===== src/rtl/register_file_mp_if.sv =====
// register_file_mp_if: write/read port bundle for the multi-port register file
interface register_file_mp_if #(
    parameter int XLEN  = 32,
    parameter int NREG  = 32,
    parameter int NREAD = 2,
    parameter int AW    = $clog2(NREG)
) ();
    logic [1:0]            write_en;
    logic [2*AW-1:0]       dst_addr;
    logic [2*XLEN-1:0]     dst_data;
    logic [2*(XLEN/8)-1:0] dst_be;
    logic [NREAD-1:0]      src_en;
    logic [NREAD*AW-1:0]   src_addr;
    logic [NREAD*XLEN-1:0] src_data;
    logic                  conflict;

    modport master (
        output write_en, dst_addr, dst_data, dst_be, src_en, src_addr,
        input  src_data, conflict
    );

    modport slave (
        input  write_en, dst_addr, dst_data, dst_be, src_en, src_addr,
        output src_data, conflict
    );
endinterface


===== src/rtl/register_file_mp.sv =====
// register_file_mp: NREAD registered read ports, two byte-enabled write ports, r0 hardwired to zero
module register_file_mp #(
    parameter int XLEN   = 32,
    parameter int NREG   = 32,
    parameter int NREAD  = 2,
    parameter int BYPASS = 0,
    parameter int AW     = $clog2(NREG)
) (
    input logic clk,
    input logic reset_n,
    register_file_mp_if.slave bus
);
    localparam int NB = XLEN / 8;

    if (XLEN % 8 != 0 || NREG < 2 || (NREG & (NREG - 1)) != 0 || NREAD < 1 || NREAD > 4)
        $error("register_file_mp: illegal parameter combination");

    logic [XLEN-1:0]       mem_q [NREG];
    logic [XLEN-1:0]       mem_d [NREG];
    logic [NREAD*XLEN-1:0] src_data_q, src_data_d;
    logic                  conflict_q, conflict_d;
    logic [AW-1:0]         a0, a1;

    assign a0 = bus.dst_addr[AW-1:0];
    assign a1 = bus.dst_addr[2*AW-1:AW];

    // Merge both write ports into the next array image; port 1 is applied last so it wins on overlap
    always_comb begin
        mem_d = mem_q;
        for (int w = 0; w < 2; w++)
            if (bus.write_en[w] && bus.dst_addr[w*AW +: AW] != '0)
                for (int b = 0; b < NB; b++)
                    if (bus.dst_be[w*NB + b])
                        mem_d[bus.dst_addr[w*AW +: AW]][b*8 +: 8] = bus.dst_data[w*XLEN + b*8 +: 8];
        mem_d[0] = '0;
    end

    // Read ports sample either the pre-write or the merged image; disabled ports hold
    always_comb begin
        src_data_d = src_data_q;
        for (int r = 0; r < NREAD; r++)
            if (bus.src_en[r])
                src_data_d[r*XLEN +: XLEN] = (BYPASS != 0) ? mem_d[bus.src_addr[r*AW +: AW]]
                                                           : mem_q[bus.src_addr[r*AW +: AW]];
    end

    // Flag overlapping byte writes from both ports to the same live register
    always_comb begin
        conflict_d = (&bus.write_en) && (a0 == a1) && (a0 != '0) &&
                     (|(bus.dst_be[NB-1:0] & bus.dst_be[2*NB-1:NB]));
    end

    // State update; reset clears the array and all registered outputs
    always_ff @(posedge clk or negedge reset_n) begin
        if (!reset_n) begin
            mem_q      <= '{default: '0};
            src_data_q <= '0;
            conflict_q <= 1'b0;
        end else begin
            mem_q      <= mem_d;
            src_data_q <= src_data_d;
            conflict_q <= conflict_d;
        end
    end

    assign bus.src_data = src_data_q;
    assign bus.conflict = conflict_q;
endmodule


===== src/flat_wrapper.sv =====
// flat-port wrapper written by rule: the top's interface ports become plain ports
module register_file_mp_flat 
#(
    parameter int XLEN   = 32,
    parameter int NREG   = 32,
    parameter int NREAD  = 2,
    parameter int BYPASS = 0,
    parameter int AW     = $clog2(NREG)
)
  (clk, reset_n, bus_write_en, bus_dst_addr, bus_dst_data, bus_dst_be, bus_src_en, bus_src_addr, bus_src_data, bus_conflict);
  register_file_mp_if #(.XLEN(XLEN), .NREG(NREG), .NREAD(NREAD), .AW(AW)) bus_i ();
  input logic clk;
  input logic reset_n;
  input wire logic [$bits(bus_i.write_en)-1:0] bus_write_en;
  input wire logic [$bits(bus_i.dst_addr)-1:0] bus_dst_addr;
  input wire logic [$bits(bus_i.dst_data)-1:0] bus_dst_data;
  input wire logic [$bits(bus_i.dst_be)-1:0] bus_dst_be;
  input wire logic [$bits(bus_i.src_en)-1:0] bus_src_en;
  input wire logic [$bits(bus_i.src_addr)-1:0] bus_src_addr;
  output wire logic [$bits(bus_i.src_data)-1:0] bus_src_data;
  output wire logic [$bits(bus_i.conflict)-1:0] bus_conflict;
  assign bus_i.write_en = bus_write_en;
  assign bus_i.dst_addr = bus_dst_addr;
  assign bus_i.dst_data = bus_dst_data;
  assign bus_i.dst_be = bus_dst_be;
  assign bus_i.src_en = bus_src_en;
  assign bus_i.src_addr = bus_src_addr;
  assign bus_src_data = bus_i.src_data;
  assign bus_conflict = bus_i.conflict;
  register_file_mp #(.XLEN(XLEN), .NREG(NREG), .NREAD(NREAD), .BYPASS(BYPASS), .AW(AW)) u_core (.clk(clk), .reset_n(reset_n), .bus(bus_i));
endmodule

===== config.mk =====
export PLATFORM = ihp-sg13g2
export DESIGN_NAME = register_file_mp_flat
export DESIGN_NICKNAME = d
export VERILOG_FILES = /design/src/rtl/register_file_mp_if.sv /design/src/rtl/register_file_mp.sv /design/src/flat_wrapper.sv
export SDC_FILE = /design/constraint.sdc
export NUM_CORES = 2
export LEC_CHECK = 0
export BUFFER_PORTS_ARGS = -buffer_cell sg13g2_buf_1
export CELL_PAD_IN_SITES_DETAIL_PLACEMENT = 0
export CELL_PAD_IN_SITES_GLOBAL_PLACEMENT = 1
export CORE_MARGIN = 24
export CORE_UTILIZATION = 59
export DETAILED_ROUTE_END_ITERATION = 7
export PLACE_DENSITY_LB_ADDON = 0.25
export SYNTH_ARGS = -nofsm -noshare
export SYNTH_HDL_FRONTEND = slang
export SYNTH_SLANG_ARGS = --single-unit

===== constraint.sdc =====
create_clock -name clk -period 2.5 [get_ports clk]
set_input_delay 0.5 -clock clk [delete_from_list [all_inputs] [get_ports clk]]
set_output_delay 0.5 -clock clk [all_outputs]
set_load 0.01 [all_outputs]

-- Yosys cells after proc, flatten, opt, wreduce, memory -nomap -nowiden
Index checks and enable logic that the tools add are counted.
- magnitude comparators: 6
- eq/ne operators: 1
- muxes and demuxes: 46
- bitwise operators: 5
- reductions and logical operators: 11
- operator list (operator ; number):
    $mux 1024 ; 14
    $bwmux 1024 ; 8
    $mux 992 ; 2
    $demux 32 s5 ; 8
    $bmux 32 s5 ; 2
    $mux 32 ; 6
    $mux 24 ; 2
    $mux 16 ; 2
    $ge 6x6->1 const B ; 4
    $not 5->6 ; 4
    $mux 8 ; 2
    $lt 6x1->1 const B ; 2
    $reduce_bool 5->1 ; 2
    $logic_and 1x1->1 ; 7
    $eq 5x5->1 ; 1
    $and 4x4->4 ; 1
    $reduce_or 4->1 ; 1
    $reduce_and 2->1 ; 1
- flip-flop bits (word level): 1057
- input bits: 98
- output and inout bits: 65
- logic and storage cells: 103

-- Depth between registers and ports, before layout
- depth after elaboration: 29
- depth in mapped cells: 10
- mapped depth without buffers: 5

-- Worst setup path after synthesis
No wires, ideal clock.
- path kind: in2reg
- start point: input bus_src_addr[2]
- end point: register u_core.src_data_q[11], in the netlist u_core.bus.src_data[11]
- setup time: 0.122 ns
- data arrival time: 1.474 ns
- data required time: 2.378 ns
- slack: 0.905 ns
- stages: 7
- path buffers: 3
- cell sequence: buf_8 -> buf_4 -> buf_2 -> mux4_1 -> mux4_1 -> a22oi_1 -> nand2_1
- word-level cells in the longest chain between the ends: 4
- ends and longest elaborated chain (element ; line ; source):
    from (decl) ; flat_wrapper.sv:19 ; input wire logic [$bits(bus_i.src_addr)-1:0] bus_src_addr;
    $not 5->6 ; -- ;
    $bmux 32 s5 ; register_file_mp.sv:44 ; : mem_q[bus.src_addr[r*AW +: AW]];
    $mux 32 (implied by the code) (2 in series) ; register_file_mp.sv:44 ;
    to (signal assigned) ; register_file_mp.sv:61 ; src_data_q <= src_data_d;
    to (decl) ; register_file_mp.sv:20 ; logic [NREAD*XLEN-1:0] src_data_q, src_data_d;
Every way passes these cells. The select of a mux whose other input is x is not followed.
A chain may end at the register's enable or synchronous reset.

-- Worst setup path in the final report
- start point: input bus_dst_addr[8]
- end point: register u_core.mem_q[743] (netlist name)
- word-level cells in the longest chain between the ends: 17
- ends and longest elaborated chain (element ; line ; source):
    from (decl) ; flat_wrapper.sv:15 ; input wire logic [$bits(bus_i.dst_addr)-1:0] bus_dst_addr;
    $not 5->6 (implied by the code) ; register_file_mp.sv:34 ; mem_d[bus.dst_addr[w*AW +: AW]][b*8 +: 8] = bus.dst_data[w*XLEN + b*8 +: 8];
    $ge 6x6->1 (implied by the code) or $lt 6x1->1 (tied branches) ; register_file_mp.sv:34 ;
    $logic_and 1x1->1 (implied by the code) ; register_file_mp.sv:34 ;
    $mux 8 (implied by the code) ; register_file_mp.sv:34 ;
    $demux 32 s5 ; register_file_mp.sv:34 ;
    $bwmux 1024 ; register_file_mp.sv:34 ;
    $mux 1024 ; register_file_mp.sv:33 ; if (bus.dst_be[w*NB + b])
    $mux 1024 ; register_file_mp.sv:31 ; if (bus.write_en[w] && bus.dst_addr[w*AW +: AW] != '0)
    $bwmux 1024 ; register_file_mp.sv:34 ;
    $mux 1024 ; register_file_mp.sv:33 ;
    $mux 1024 ; register_file_mp.sv:31 ;
    $bwmux 1024 ; register_file_mp.sv:34 ;
    $mux 1024 ; register_file_mp.sv:33 ;
    $mux 1024 ; register_file_mp.sv:31 ;
    $bwmux 1024 ; register_file_mp.sv:34 ;
    $mux 992 ; register_file_mp.sv:33 ;
    $mux 992 (*) ; register_file_mp.sv:31 ;
    to (signal assigned) ; register_file_mp.sv:60 ; mem_q <= mem_d;
    to (decl) ; register_file_mp.sv:18 ; logic [XLEN-1:0] mem_q [NREG];
Mark *: on every way between the ends. The rest lies on a longest branch, timed or not. The select of a mux whose other input is x is not followed.

==> flow_metrics.tcl <==
set metrics [dict create \
    synthesis.area_per_instance_um2 23.34 \
    io_buffers 162 \
    design.portCount 163 \
    dp_cells 5946 \
    detailedRoute.firstIterationViolations 4347 \
    crit_slowest_cell "sg13g2_nand2_1" \
    number_of_max_fanout_violations_in_the_final_report 1 \
    count_of_instances_resized_after_the_clock_tree_is_built 0 \
    post_cts_hold_buffer_count 0 \
    outcome "finished with violations" \
    class_of_the_worst_hold_path "primary input to flop" \
    kind_of_end_point_of_the_critical_path "flop" \
    gr-usage-all-layers_pct 16.52 \
    cts.sink_count 1057 \
    initial_antenna_violation_count 3 \
    required_ns 2.80 \
    crit_path_leading_delay_family "simple AND/OR/NAND/NOR gates" \
    post-synth-top-count-cell "sg13g2_mux2_1" \
    setup-violations-final 0 \
    postSynthRegisterBits 1057 \
    overflow 0 \
    clkLatencyLatePin_ns 0.43 \
    post-cts-setup-buffers 0 \
    wire_per_inst_um 56.74 \
    gpl.final_weighted_congestion 0.5625 \
    num_vias 50909 \
    syn-num-nets 5536 \
    min_period_over_period_pct 88.94 \
    cts_tree "built" \
    tapCellCount 0 \
    pwr_density_cell_nw_per_um2 408.6 \
    cts.reportedPaths.clkPinSlew_ns 0.03 \
    crit_chain "buf_1 > nand2b_1 > nor4_2 > nand2_1 > mux2_1" \
    worst-r2r-setup-slack_ns 1.28 \
    synth.cells.most_frequent "2180 x sg13g2_mux2_1, 1057 x sg13g2_dfrbpq_1, 458 x sg13g2_mux4_1, 301 x sg13g2_buf_4, 295 x sg13g2_buf_1" \
    routed_via_density 8.297 \
    synthesis.yosys.warnings 1 \
    netlist_instances 5438 \
    cts.root.buffer_cell "sg13g2_buf_16" \
    peakVddDrop_uv 11620 \
    fin_worst_skew_ns 0.01577 \
    multiInputGateArea_um2 65790 \
    timing.critical_path.arrival_ns 2.53 \
    final-instance-count-excl-fill 6136 \
    die_height_um 511.8 \
    combinational_family_with_the_most_area_after_synthesis "multiplexers" \
    ctsHtreeMaxLevel 5 \
    grt_first_pass_wirelength_um 481500 \
    synth.lib_cells_used.distinct 33 \
    violations "fanout limit" \
    finalHoldViolCount 0 \
    post-dp-hpwl_um 257900 \
    slew-limit-headroom_pct 62.47 \
    post-synth-top-area-fraction_pct 40.80 \
    grt_setup_unrepaired "no" \
    drtAntennaViolNets 0 \
    final_period_minus_worst_setup_slack_ns 2.223 \
    coreArea_um2 213800 \
    initial_utilization_pct 59.35 \
    synth_compound_area_share_pct 2.472 \
    synth.cell_area_um2 126900 \
    timing.critical_path.from_type "primary input" \
    synth-seq-area-share_pct 40.80 \
    top_post_synthesis_cells_by_area "sg13g2_dfrbpq_1 41%, sg13g2_mux2_1 31%, sg13g2_mux4_1 14%" \
    register_area_um2 51780 \
    worst-setup-path-type "primary input to flop" \
    max_slew.worst_pin.slew_ns 0.9410 \
    power.leakage_nw 5902 \
    achievable-frequency_ghz 0.4498 \
    areaGrowthSynthToFinish_pct 8.179 \
    fillers 9566 \
    timing.critical_path.slowest_cell_delay_ns 0.63 \
    cp_max_fo 8 \
    ys_dominant_reg_cell "sg13g2_dfrbpq_1" \
    final_net_count 6228 \
    dieWidth_um 511.8 \
    remaining_drc_errors 0 \
    timing_max_transition_violations_final 0 \
    cts_made_buffers 182 \
    synthXorXnorAreaFrac_pct 0.02288 \
    critPathBufInv 1 \
    number_of_buffers_on_the_longest_clock_path 4 \
    timing.hold.ws_ns 0.3080 \
    synth_top_area_cell "sg13g2_dfrbpq_1" \
    via_count_of_the_first_global_routing_pass 50889 \
    drt_first_pass_iters 5 \
    post_synth_and_or_nand_nor_area_fraction_pct 4.425 \
    maxCapViolations 0 \
    synth.area.mux_share_pct 44.92 \
    total_die_area_um2 261900 \
    grt_max_degree 17 \
    rows 122 \
    drt_wl_total_um 348200 \
    drive_gt1_share_pct 10.24 \
]
[state kept, by name (all words and copies together) (netlist names)]
register,flops
u_core.bus.conflict,1
u_core.bus.src_data,64
u_core.mem_q,992
[through the flow]
stage	setup TNS (ns)	total power [W]	setup WS, ns	cell area [um2]	utilization [%]
2_1_floorplan	0	0.03651	0.9047	126900	-
3_3_place_gp	0	0.03909	0.02507	128800	60.21
3_5_place_dp	-0.01505	0.03935	-0.005891	128800	60.21
4_1_cts	0	0.05574	0.5260	137300	64.20
5_1_grt	0	0.05740	0.4251	137300	64.21
6_report	0	0.05609	0.2766	137300	64.21
[worst paths after layout]
kind,start,end,cells past startpoint
max,bus_dst_addr[8],u_core.mem_q[743],5
min,bus_dst_data[59],u_core.mem_q[507],2
max reg2reg,u_core.mem_q[375],u_core.bus.src_data[55],5
min reg2reg,u_core.bus.src_data[41],u_core.bus.src_data[41],2
max in group asynchronous,reset_n,u_core.mem_q[646],6
min in group asynchronous,reset_n,u_core.mem_q[973],2
[per-layer routing]
| metal | global-route usage [%] | share of wire [%] | wire length, um |
|---|---|---|---|
| Metal2 | 37.94 | 47 | 162400 |
| Metal3 | 27.65 | 46 | 161600 |
| Metal4 | 1.320 | 6.5 | 22520 |
| Metal5 | 0.1775 | 0.49 | 1721 |
[where the power goes]
group	total, W	internal (W)	switching (W)
Combinational	0.00963	0.00587	0.00377
Sequential	0.0299	0.0278	0.00204
Clock	0.0166	0.0109	0.00563
[cell type report]
class                   instances  share of cell area, %
inverters                      15                0.06344
flip-flops and latches       1057                  37.72
multi-input cells            3568                  47.92
repair buffers               1306                  8.079
clock inverters                 1               0.003965
diodes                          1               0.003965
clock buffers                 188                  6.211
[cell usage in the layout, fill, tap and decap left out, types with 51 or more instances in the layout]
cell type / instances
sg13g2_mux4_1: 458
sg13g2_nand2_1: 249
sg13g2_o21ai_1: 92
sg13g2_buf_2: 297
sg13g2_a221oi_1: 52
sg13g2_mux2_1: 2180
sg13g2_a22oi_1: 130
sg13g2_buf_1: 929
sg13g2_dfrbpq_1: 1057
sg13g2_buf_8: 51
sg13g2_buf_16: 189
sg13g2_nand3_1: 167
[cells by family (layout without fill, tap and decap cells)]
| logic type | after synthesis | in the layout |
|---|---|---|
| AOI/OAI and AO/OA | 288 | 288 |
| xor gates and xnor gates | 2 | 2 |
| buffers and inverters | 813 | 1510 |
| DFF | 1057 | 1057 |
| muxes | 2638 | 2638 |
| other | 0 | 1 |
| and+or+nand+nor | 640 | 640 |
No activity file was read; power rests on OpenSTA's default activity.
